===== config.mk =====
export PLATFORM = ihp-sg13g2
export DESIGN_NAME = mem_port_arbiter
export DESIGN_NICKNAME = d
export VERILOG_FILES = /design/src/rtl/mem_port_arbiter.sv
export SDC_FILE = /design/constraint.sdc
export NUM_CORES = 1
export LEC_CHECK = 0
export BUFFER_PORTS_ARGS = -buffer_cell sg13g2_buf_2
export CORE_ASPECT_RATIO = 0.6
export CORE_MARGIN = 20
export CORE_UTILIZATION = 40
export CTS_CLUSTER_SIZE = 4
export DETAILED_ROUTE_END_ITERATION = 12
export PLACE_DENSITY = 0.81
export SLEW_MARGIN = 20
export SYNTH_ARGS = -nofsm -noshare
export SYNTH_HDL_FRONTEND = slang
export SYNTH_SLANG_ARGS = --single-unit

===== constraint.sdc =====
create_clock -name clk -period 0.9 [get_ports clk]
set_input_delay 0 -clock clk [delete_from_list [all_inputs] [get_ports clk]]
set_output_delay 0 -clock clk [all_outputs]
set_load 0.1 [all_outputs]

===== src/rtl/mem_port_arbiter.sv =====
// mem_port_arbiter: shares one single-ported memory between the IF and MEM ports, absorbing a fixed read latency.
// Optional IF starvation guard is compiled in when ARB_STARVE_GUARD_EN is defined.
module mem_port_arbiter #(
  parameter int ADDR_W     = 32,
  parameter int DATA_W     = 32,
  parameter int MEM_LAT    = 2,
  parameter int STARVE_MAX = 4
) (
  input  logic              clk,
  input  logic              rst_n,
  input  logic              if_req,
  input  logic [ADDR_W-1:0] if_addr,
  output logic              if_ack,
  output logic [DATA_W-1:0] if_rdata,
  input  logic              dm_req,
  input  logic              dm_we,
  input  logic [ADDR_W-1:0] dm_addr,
  input  logic [DATA_W-1:0] dm_wdata,
  output logic              dm_ack,
  output logic [DATA_W-1:0] dm_rdata,
  output logic              mem_en,
  output logic              mem_we,
  output logic [ADDR_W-1:0] mem_addr,
  output logic [DATA_W-1:0] mem_wdata,
  input  logic [DATA_W-1:0] mem_rdata,
  output logic              stall_if,
  output logic              stall_dm
);
  typedef enum logic [1:0] {IDLE, BUSY_IF, BUSY_DM, ACK} state_t;
  localparam logic [3:0] LAT4 = 4'(MEM_LAT);

  state_t     state, state_nxt;
  logic [3:0] cnt;
  logic       ack_dm;
  logic       is_store;
  logic       in_ack, arb_open, elig_if, elig_dm, force_if, gnt_if, gnt_dm;

  // The port being acked is masked so the other port can take the slot in the same cycle.
  assign in_ack   = (state == ACK);
  assign arb_open = (state == IDLE) || in_ack;
  assign elig_if  = if_req & ~(in_ack & ~ack_dm);
  assign elig_dm  = dm_req & ~(in_ack & ack_dm);
  assign gnt_dm   = rst_n & arb_open & elig_dm & ~force_if;
  assign gnt_if   = rst_n & arb_open & elig_if & (force_if | ~elig_dm);

`ifdef ARB_STARVE_GUARD_EN
  localparam int SW = $clog2(STARVE_MAX + 1);
  logic [SW-1:0] starve;

  always_ff @(posedge clk) begin
    if (!rst_n)                                                starve <= '0;
    else if (gnt_if)                                           starve <= '0;
    else if (gnt_dm && elig_if && starve != SW'(STARVE_MAX))   starve <= starve + SW'(1);
  end

  assign force_if = elig_if && (starve == SW'(STARVE_MAX));
`else
  // STARVE_MAX is always positive, so IF is never forced: strict DM priority.
  assign force_if = (STARVE_MAX < 0);
`endif

  always_ff @(posedge clk) begin
    if (!rst_n) state <= IDLE;
    else        state <= state_nxt;
  end

  always_ff @(posedge clk) begin
    if (!rst_n) begin
      cnt      <= '0;
      ack_dm   <= 1'b0;
      is_store <= 1'b0;
      if_rdata <= '0;
      dm_rdata <= '0;
    end else begin
      if (gnt_if | gnt_dm) begin
        cnt      <= 4'd1;
        ack_dm   <= gnt_dm;
        is_store <= gnt_dm & dm_we;
      end else if (state == BUSY_IF || state == BUSY_DM) begin
        cnt <= cnt + 4'd1;
      end
      if (state == BUSY_IF && cnt == LAT4)                 if_rdata <= mem_rdata;
      if (state == BUSY_DM && cnt == LAT4 && !is_store)    dm_rdata <= mem_rdata;
    end
  end

  always_comb begin
    state_nxt = state;
    case (state)
      IDLE, ACK: begin
        if (gnt_dm)      state_nxt = BUSY_DM;
        else if (gnt_if) state_nxt = BUSY_IF;
        else             state_nxt = IDLE;
      end
      BUSY_IF, BUSY_DM: if (cnt == LAT4) state_nxt = ACK;
      default:          state_nxt = IDLE;
    endcase
  end

  always_comb begin
    mem_en    = gnt_if | gnt_dm;
    mem_we    = gnt_dm & dm_we;
    mem_addr  = '0;
    mem_wdata = '0;
    if (gnt_dm) begin
      mem_addr = dm_addr;
      if (dm_we) mem_wdata = dm_wdata;
    end else if (gnt_if) begin
      mem_addr = if_addr;
    end
    if_ack = rst_n & in_ack & ~ack_dm;
    dm_ack = rst_n & in_ack & ack_dm;
  end

  assign stall_if = if_req & ~if_ack;
  assign stall_dm = dm_req & ~dm_ack;
endmodule


Yosys cells after proc, flatten, opt, wreduce, memory -nomap -nowiden
Cells that the tools add are included.
{ "word_totals": {"register_bits": 72, "input_bits": 133, "output_inout_bits": 134, "elab_cells": 56} }
{ "classes": {"n_addsub": 1, "eq_ne": 5, "muxes": 10, "n_bitwise": 22, "reduce_logical": 11} }
{ "ops": {"columns": ["cell", "n"], "rows": [
  ["32-bit 2-to-1 mux", 4],
  ["1-bit bitwise AND", 14],
  ["1-bit NOT", 7],
  ["2-bit OR reduction", 3],
  ["4-bit by 1-bit adder with 4-bit output (second input constant)", 1],
  ["2-bit equality test (second input constant)", 2],
  ["4-bit by 2-bit equality test with 1-bit output (second input constant)", 1],
  ["2-bit 2-to-1 mux", 2],
  ["2-bit one-hot mux with 2 select lines", 1],
  ["1-bit logical AND", 3],
  ["1-bit 2-to-1 mux", 3],
  ["2-bit by 1-bit equality test with 1-bit output (second input constant)", 1],
  ["2-bit zero test", 1],
  ["1-bit logical OR", 2],
  ["2-bit != test (second input constant)", 1],
  ["2-bit nonzero test", 1],
  ["1-bit zero test", 1],
  ["1-bit OR", 1]
]} }

Logic depth before layout (Yosys ltp)
Gate-level depths: netlist of run 1.
{ "logic_depth": {"depth_word": 9, "mapped_depth": 7, "depth_no_buf": 5} }

Worst setup path after synthesis of run 1
Ideal clock, no wire load.
{ "synth_timing": {"path_type": "reg2out", "startpoint": "reg state[1]", "endpoint": "out stall_if", "arrival_ns": 1.679, "required_time_ns": 0.900, "path_slack_ns": -0.779, "stages_incl_launch_ff": 5, "path_buffers": 1, "path_cell_list": "dfrbpq_1 buf_4 nand3b_1 nor2_1 nor2b_1"} }
{ "synth_between": {"elab_chain_cells": 5} }
{ "synth_lines": {"columns": ["item", "line_no", "rtl"], "rows": [
  ["from (decl)", "32", "state_t state, state_nxt;"],
  ["from (signal assigned)", "64", "else state <= state_nxt;"],
  ["2-bit equality test", "39", "assign in_ack = (state == ACK);"],
  ["1-bit bitwise AND (2 in series)", "111", "if_ack = rst_n & in_ack & ~ack_dm;"],
  ["via if_ack", "13", "output logic if_ack,"],
  ["1-bit NOT", "115", "assign stall_if = if_req & ~if_ack;"],
  ["1-bit bitwise AND", "115", null],
  ["to (decl)", "26", "output logic stall_if,"]
]} }
The timed path passes the listed nets, and every way through them passes these cells.

Final worst setup path of run 1
{ "layout_timing": {"startpoint": "reg state[0]", "endpoint": "out mem_addr[21]"} }
{ "layout_between": {"elab_chain_cells": 8, "elab_cells_between_ends": 16, "classes_between": "eq/ne: 1; mux: 2; bitwise: 11; reduce/logical: 2"} }
{ "layout_lines": {"columns": ["item", "line_no", "rtl"], "rows": [
  ["2-bit equality test", "39", null],
  ["1-bit bitwise AND, on equally long branches", "41, 42", null],
  ["1-bit NOT, on equally long branches", "41, 42", null],
  ["1-bit bitwise AND, on equally long branches", "41, 42", null],
  ["1-bit bitwise AND or 1-bit NOT (tied branches)", "44", "assign gnt_if = rst_n & arb_open & elig_if & (force_if | ~elig_dm);"],
  ["1-bit bitwise AND", "44", null],
  ["32-bit 2-to-1 mux", "108", "end else if (gnt_if) begin"],
  ["32-bit 2-to-1 mux *", "105", "if (gnt_dm) begin"],
  ["to (decl)", "23", "output logic [ADDR_W-1:0] mem_addr,"]
]} }
Mark *: on every way between the ends. The rest lies on a longest branch, timed or not.

==> flow_summary.toml, run 1 <==
[run_status]
outcome = "finished, violations left"
violations = "max-fanout violations, negative setup slack"

[detailed_routing]
drt-total-wl_um = 39300
detail-route-antenna-nets = 0
wl_per_cell_um = 44.3
drtIter0Drc = 728
drc = 0
via_count = 5455
drtPass1Iterations = 4
routed_via_density = 6.14

[cells_and_area]
insertedDiodeCount = 0
nNetsFinal = 1015
syn_to_final_growth_pct = 127
drive_above_1_share_pct = 51.2
final_cell_area_mm2 = 0.0156

[place]
place.gp.congestion = 0.717
hpwl_um = 23300
io_buffers = 266
preCtsSetupSlack_ns = -0.378
dpl_cell_area_mm2 = 0.0131

[timing]
period_share_pct = 180
drv_fanout = 1
tns_ns = -62.27
setup_slack_ns = -0.716
skew_ns = 0.00354
setup_viol = 142
fin_crit_ns = 1.62
relSlewSlack_pct = 87.3
final_max_slew_viol_count = 0
max_slew.worst_pin.slew_ns = 0.319
hold_viol = 0
rsz0062_at_grt = "true"
fmax_mhz = 619

[worst_setup_path]
max_stage_delay_ns = 0.20
crit_cells = 10
cp_data_arrival_time_ns = 1.62
criticalPathCategory = "flop to output port"
cp_top_family = "buffers and inverters"
cp.required_ns = 0.90
crit_buf_inv = 7
r2r_cells = 6
cp-start-kind = "flop"
endpoint_kind = "output port"
crit_fanout = 5
crit_chain = "buf_8, buf_2, nand3_1, a21oi_2, buf_8, buf_16, buf_1, a22oi_1, inv_4, buf_16"
slowest_stage = "dfrbpq_2"

[synthesis]
netlist_area_mm2 = 0.00687
synthDistinctLibCells = 29
seq_area_frac_synth_pct = 51.4
synth_top_area_share_pct = 51.4
synth_seq_cells = 72
netlist_instances = 410
yosys.area.top_type = "dfrbpq_1"
yosysWarnings = 1
synthTopCellsByArea = "dfrbpq_1 51%, mux2_1 8.7%, and2_1 8.5%"
syn_avg_cell_area_um2 = 16.7

[global_routing]
overflow = 0
grtUsageTotal_pct = 15.2
grt_max_degree = 17
antenna_found_initial = 0
grt_pass1_vias = 5202
grt_pass1_wl_um = 47400

[clock_network]
cts-root-buf = "buf_8"
cts_sinks = 72
htree_levels = 4
cts_tree = "built"
clock_path_buffers = 2
path_clk_slew_ns = 0.03
cts-buffers-inserted = 17
clk_latency_ns = 0.29

[die]
std_cell_rows = 26
tap_cells = 0
io_pins = 267
start_util_pct = 41.3
fp.dieH_um = 141
core_area_mm2 = 0.0166
die_area_mm2 = 0.0296
die_x_um = 209

[power]
combPwrFrac_pct = 29.0
clkPwrFrac_pct = 32.7
ir_drop_v = 0.0138
p_sw_uw = 3060
p_int_uw = 8740
total_leakage_power_uw = 0.346
switching_share_pct = 25.9
p_per_area_mw_per_mm2 = 757
p_seq_share_pct = 38.4

[min_path]
whs_path_depth = 4
hold_path.class = "primary input to flop"

[run]
drv_cap = 0
## per-stage QoR
| stage | hold slack [ns] | instances | util [%] | power (µW) |
|---|---|---|---|---|
| floorplan | 0.0989 | 481 | - | 5940 |
| global placement | 0.180 | 792 | 78.8 | 7200 |
| detailed placement | 0.186 | 793 | 78.8 | 7280 |
| CTS | 0.0341 | 882 | 91.3 | 11400 |
| global route | 0.0542 | 888 | 93.9 | 12000 |
| finish | 0.0558 | 888 | 93.9 | 11800 |
## path summary, 6_finish.rpt
kind | startpoint | slack (ns) | end
worst max-delay path | state[0] | -0.72 | mem_addr[21]
worst min-delay path | dm_we | 0.06 | is_store
worst max register to register | state[1] | -0.46 | cnt[3]
worst min register to register | dm_rdata[25] | 0.30 | dm_rdata[25]
## flip-flops by register name, indices dropped and copies added, names as in the netlist
signal and count:
dm_rdata 32, if_rdata 32, ack_dm 1, cnt 4, state 2, is_store 1
## metal layers
metal	part of all wire [%]	track usage, %	vias to the layer above	routed length [µm]
Metal1	-	-	2289	-
Metal3	44	23.9	479	17100
Metal5	0.21	0	-	84
Metal2	45	37.4	2665	17600
Metal4	11	1.33	22	4520
## worst register-to-register path: stages (launching register included)
cell	delay, ns
dfrbpq_2	0.23
buf_1	0.13
buf_2	0.12
xor2_1	0.27
nand4_1	0.23
xor2_1	0.17
nor2_1	0.09
## cell usage in the layout, fill, tap and decap left out
cell and count:
nand2_2 15, a221oi_1 1, or4_1 1, nor2b_2 2
a22oi_1 32, nand2_1 23, dfrbpq_1 68, xor2_1 5
a21oi_2 13, inv_1 12, buf_1 44, nand2b_1 35
nand3b_1 1, buf_8 39, or3_1 1, nor2_1 4
mux2_1 33, buf_2 213, nor2_2 2, tiehi 72
buf_4 2, and2_2 32, or2_2 1, dlygate4sd3_1 34
or2_1 3, a21o_1 1, nand4_1 1, nor4_2 1
inv_4 30, a21oi_1 23, nand3_1 3, nand2b_2 2
and2_1 32, dfrbpq_2 4, inv_2 3, o21ai_1 4
buf_16 96
## cells in the mapped netlist
cell       n
nor2b_1    2
mux2_1    33
nand4_1    1
o21ai_1    4
inv_1     36
a22oi_1   32
and2_1    64
or2_1      4
nand2_2    1
nor4_1     1
or4_1      1
buf_4      6
nand2b_1  37
nor2_1     6
buf_1     10
a21oi_1   34
nand2_1   37
inv_4      1
buf_2     10
or3_1      1
a21oi_2    2
dfrbpq_1  72
nand3b_1   1
a221oi_1   1
nand3_1    3
a21o_1     1
buf_8      3
xor2_1     5
tiehi      1
## area by class of cell
| type | instances | area, µm² |
|---|---|---|
| clock buffer | 17 | 749 |
| clock inverter | 8 | 43.5 |
| fill | 273 | 1010 |
| inverter | 37 | 370 |
| multi-input combinational | 271 | 3010 |
| sequential | 72 | 3530 |
| tie | 72 | 523 |
| timing repair buffer | 411 | 7360 |
## kinds of logic (layout without fill, tap and decap cells)
kind of cell | after synthesis | after routing | synth area share [%]
xor+xnor | 5 | 5 | 1.06
flops | 72 | 72 | 51.4
mux | 33 | 33 | 8.72
buf+inv | 66 | 473 | 7.69
compound gates | 74 | 74 | 10.9
other cells | 1 | 72 | 0.106
simple gates | 159 | 159 | 20.1
## repair_timing
item                       in CTS  in global routing
gates resized for setup        59                 54
hold buffers                   34                  0
hold endpoints to repair       59                  0
setup buffers                  34                 24
pin swaps                      46                 37
cloned                          0                  0
setup endpoints to repair     141                142
## power groups by stage
stage          registers (µW)  clock network (µW)  logic [µW]
2_1_floorplan            4660                   0        1280
3_3_place_gp             4530                   0        2660
3_5_place_dp             4540                   0        2740
4_1_cts                  4510                3820        3050
5_1_grt                  4530                3990        3480
6_report                 4530                3850        3420
Power figures use the tool's default switching activity.
==> run 2, diff against run 1 <==
Settings changed: SKIP_CTS_REPAIR_TIMING set to 1.
==> run 2 against run 1 <==
The flow finishes with violations (negative hold slack, max-fanout violations, negative setup slack). Worst setup slack improved by 0.13 ns. Power down 2.2%. First-iteration DRC count shrank 44%. Combinational power fell by 6.7%. Clock power is essentially flat. Register-to-register slack gained 0.04 ns. Non-clock buffer count fell by 19. Cell area decreased by 1.2%. Die area unchanged. Hold slack got worse by 0.067 ns. Global-route usage fell by 3.5 points. Core utilization down 1.1 points. Critical path type unchanged. Largest cell class unchanged. Largest power group unchanged. Highest routed layer unchanged.
==> flow_summary.toml, run 2 (synthesized netlist as in run 1, its figures left out) <==
[detailed_routing]
wl_per_cell_um = 37.7
wl_metal3_um = 14700
drtPass1Iterations = 5
dr_wl_metal4_um = 1900
drc = 0
detail-route-antenna-nets = 0
drt-total-wl_um = 32700
via_count = 4955
wl_metal2_um = 16000
routed_via_density = 5.70
drtIter0Drc = 407

[cells_and_area]
nNetsFinal = 996
utilization_pct = 92.8
insertedDiodeCount = 0
final_cells = 869
final_common_cell = "buf_2"
syn_to_final_growth_pct = 124
mostFrequentLayoutCells = "206 x buf_2, 97 x buf_16, 72 x tiehi"
drive_above_1_share_pct = 52.5
reg_top3 = "dm_rdata: 32 flops, if_rdata: 32 flops, cnt: 4 flops"

[run_status]
violations = "negative hold slack, max-fanout violations, negative setup slack"
outcome = "finished, violations left"

[die]
fp.dieH_um = 141
tap_cells = 0
io_pins = 267
die_area_mm2 = 0.0296
start_util_pct = 41.3
die_x_um = 209
core_area_mm2 = 0.0166
std_cell_rows = 26

[clock_network]
cts-buffers-inserted = 17
cts_tree = "built"
cts-root-buf = "buf_8"
clock_path_buffers = 2
clk_latency_ns = 0.29
path_clk_slew_ns = 0.03
htree_levels = 4
cts_sinks = 72

[worst_setup_path]
crit_chain = "buf_8, nand3b_1, a21oi_2, buf_2, buf_8, buf_1, or2_2, buf_8, buf_16"
crit_fanout = 5
r2r_cells = 9
cp_data_arrival_time_ns = 1.48
cp.required_ns = 0.90
criticalPathCategory = "flop to output port"
endpoint_kind = "output port"
crit_top_cell = "buf_8"
slowest_stage = "dfrbpq_2"
timing.rr.end = "cnt[0]"
cp-start-kind = "flop"
r2r_slack_ns = -0.42
reg2reg_from = "state[0]"
max_stage_delay_ns = 0.21

[global_routing]
overflow = 0
grt_pass1_wl_um = 37200
antenna_found_initial = 0
grt_max_degree = 17
grtUsageTotal_pct = 11.7
grt_pass1_vias = 4547

[timing]
fin_crit_ns = 1.48
relSlewSlack_pct = 90.6
fmax_mhz = 674
period_share_pct = 165
drv_fanout = 1
final_max_slew_viol_count = 0
setup_slack_ns = -0.585
setup_viol = 142
max_slew.worst_pin.slew_ns = 0.236
skew_ns = 0.00849
rsz0062_at_grt = "true"
hold_viol = 1
whs_ns = -0.0110

[power]
clkPwrFrac_pct = 33.2
ir_drop_v = 0.00697
p_int_uw = 8660
p_per_area_mw_per_mm2 = 749
switching_share_pct = 24.9
p_sw_uw = 2870
p_seq_share_pct = 39.2
combPwrFrac_pct = 27.6
total_leakage_power_uw = 0.346
power_uw = 11500

[min_path]
worstHoldStart = "dm_we"
whs_path_depth = 4
hold_path.class = "primary input to flop"
holdPathEnd = "is_store"

[place]
dp.cells = 793
place.gp.congestion = 0.717
hpwl_um = 23300
io_buffers = 266

[run]
drv_cap = 0
-- run 2: per-stage QoR --
step	setup TNS [ns]	worst slack (ns)	hold slack, ns	area [µm²]
final	-53.50	-0.585	-0.0110	15400
after CTS	-48.67	-0.709	-0.129	13900
after detailed placement	-25.10	-0.378	0.186	13100
after global routing	-61.00	-0.649	-0.00910	15400
after global placement	-16.71	-0.181	0.180	13100
after floorplan	-12.89	-0.210	0.0989	7960
-- run 2: critical path: cells and delay by family (launching register included) --
family	cells	cell delay, ns
AND/OR/NAND/NOR	2	0.27
AO/OA/AOI/OAI	1	0.17
flip-flops	1	0.21
buffers and inverters	6	0.55
-- run 2: worst max-delay path by stage --
stage | startpoint | end | slack, ns | cells after the start
after floorplan | state[1] | stall_if | -0.21 | 4
after global placement | cnt[2] | dm_rdata[18] | -0.18 | 7
after detailed placement | state[1] | mem_addr[23] | -0.38 | 8
after CTS | state[0] | mem_addr[23] | -0.71 | 9
after global routing | state[0] | mem_addr[1] | -0.65 | 9
final | state[0] | mem_en | -0.58 | 9
-- run 2: power groups by stage --
stage	Sequential, µW	Combinational, µW	Clock (µW)
2_1_floorplan	4660	1280	0
3_3_place_gp	4530	2660	0
3_5_place_dp	4540	2740	0
4_1_cts	4500	2760	3820
5_1_grt	4520	3270	3950
6_report	4520	3190	3830
-- run 2: routing by layer --
layer   vias to the layer above  track usage (%)  share of wire, %
Metal4                        8            0.217               5.8
Metal3                      285             20.7                45
Metal1                     2241                -                 -
Metal5                        -                0              0.48
Metal2                     2421             26.6                49
-- run 2: cell type report --
| type | count | area, µm² |
|---|---|---|
| timing repair buffer | 392 | 7120 |
| sequential | 72 | 3530 |
| multi-input combinational | 271 | 3070 |
| fill | 313 | 1200 |
| clock buffer | 17 | 749 |
| tie | 72 | 523 |
| inverter | 37 | 372 |
| clock inverter | 8 | 43.5 |
==> run 3, diff against run 2 <==
Settings changed: CTS_CLUSTER_SIZE 4 to 8, SKIP_LAST_GASP set to 1.
==> run 3 against run 2 <==
The flow finishes with violations (max-fanout violations, negative setup slack). Critical endpoint is now mem_addr[10]. Combinational power hardly changed. Die area unchanged. Worst setup slack better by 0.045 ns. Critical path type unchanged.
==> flow_summary.toml, run 3 (synthesized netlist as in run 1, its figures left out) <==
[run_status]
outcome = "finished, violations left"
violations = "max-fanout violations, negative setup slack"

[worst_setup_path]
criticalPathCategory = "flop to output port"
endpoint_kind = "output port"
reg2reg_from = "state[1]"
cp_data_arrival_time_ns = 1.44
r2r_slack_ns = -0.38
timing.rr.end = "cnt[2]"
r2r_cells = 6
cp.required_ns = 0.90
crit_fanout = 8
cp-start-kind = "flop"

[place]
dp.cells = 793
io_buffers = 266
place.gp.congestion = 0.717
hpwl_um = 23300
preCtsSetupSlack_ns = -0.378

[die]
tap_cells = 0
start_util_pct = 41.3
core_area_mm2 = 0.0166
std_cell_rows = 26
die_x_um = 209
io_pins = 267
die_area_mm2 = 0.0296
fp.dieH_um = 141

[min_path]
holdPathEnd = "is_store"
worstHoldStart = "dm_we"
hold_path.class = "primary input to flop"
whs_path_depth = 4

[clock_network]
cts_sinks = 72
cts-buffers-inserted = 17
clk_latency_ns = 0.29
path_clk_slew_ns = 0.03
cts_tree = "built"
cts-root-buf = "buf_8"
clock_path_buffers = 2
htree_levels = 4

[power]
p_seq_share_pct = 39.1
p_int_uw = 8660
switching_share_pct = 25.0
clkPwrFrac_pct = 33.2
p_sw_uw = 2880
total_leakage_power_uw = 0.343
combPwrFrac_pct = 27.7
power_uw = 11500
p_per_area_mw_per_mm2 = 750
ir_drop_v = 0.0250

[timing]
rsz0062_at_grt = "true"
relSlewSlack_pct = 90.2
final_max_slew_viol_count = 0
hold_viol = 0
setup_viol = 142
period_share_pct = 160
drv_fanout = 1
max_slew.worst_pin.slew_ns = 0.246
setup_slack_ns = -0.540
tns_ns = -49.92
fmax_mhz = 695
skew_ns = 0.00834
fin_crit_ns = 1.44

[detailed_routing]
drtIter0Drc = 522
via_count = 4877
drc = 0
routed_via_density = 5.61
drtPass1Iterations = 4
detail-route-antenna-nets = 0
drt-total-wl_um = 32700
wl_per_cell_um = 37.6

[cells_and_area]
final_common_cell = "buf_2"
drive_above_1_share_pct = 52.2
insertedDiodeCount = 0
n_fill_cell = 336
final_cells = 869
multi_input_area_mm2 = 0.00306
syn_to_final_growth_pct = 124
reg_top3 = "dm_rdata: 32 flops, if_rdata: 32 flops, cnt: 4 flops"
register_area_mm2 = 0.00353
mostFrequentLayoutCells = "206 x buf_2, 97 x buf_16, 72 x tiehi"
nNetsFinal = 996

[global_routing]
antenna_found_initial = 0
grt_max_degree = 17
grtUsageTotal_pct = 11.7
overflow = 0
grt_pass1_vias = 4547
grt_pass1_wl_um = 37200

[run]
drv_cap = 0
run 3: through the flow:
stage          cell area, µm²  util [%]  hold slack, ns
5_1_grt                 15400      92.7         0.00707
2_1_floorplan            7960         -          0.0989
3_5_place_dp            13100      78.8           0.186
4_1_cts                 13900      83.6          -0.129
6_report                15400      92.7        0.000668
3_3_place_gp            13100      78.8           0.180
run 3: layout make-up:
class                           instances  area share (%)
Inverter                               37            2.42
Timing Repair Buffer                  392            46.2
Sequential cell                        72            23.0
Multi-Input combinational cell        271            19.9
Clock buffer                           17            4.87
Tie cell                               72            3.40
Clock inverter                          8           0.283
run 3: power by group through the flow:
stage	clock [µW]	sequential, µW	combinational (µW)
after floorplan	0	4660	1280
after global placement	0	4530	2660
after detailed placement	0	4540	2740
after CTS	3820	4500	2760
after global routing	3980	4520	3270
final	3830	4520	3200
run 3: worst max-delay path: stages, from the launching register on:
cell      delay, ns
dfrbpq_2       0.20
buf_8          0.08
nand3b_1       0.13
a21oi_2        0.16
buf_2          0.12
buf_8          0.09
buf_16         0.07
a22oi_1        0.13
inv_4          0.06
buf_16         0.09
run 3: worst max-delay path by stage:
stage / cells after the start / to / from / slack, ns
6_report: 9 / mem_addr[10] / state[0] / -0.54
5_1_grt: 9 / mem_addr[10] / state[0] / -0.61
4_1_cts: 9 / mem_addr[23] / state[0] / -0.71
3_5_place_dp: 8 / mem_addr[23] / state[1] / -0.38
3_3_place_gp: 7 / dm_rdata[18] / cnt[2] / -0.18
2_1_floorplan: 4 / stall_if / state[1] / -0.21
run 3: routing by layer:
metal / vias to the layer above / global-route usage [%] / wire length (µm)
Metal5: - / 0 / 47
Metal4: 4 / 0.217 / 1790
Metal2: 2384 / 26.6 / 16200
Metal1: 2247 / - / -
Metal3: 242 / 20.7 / 14700
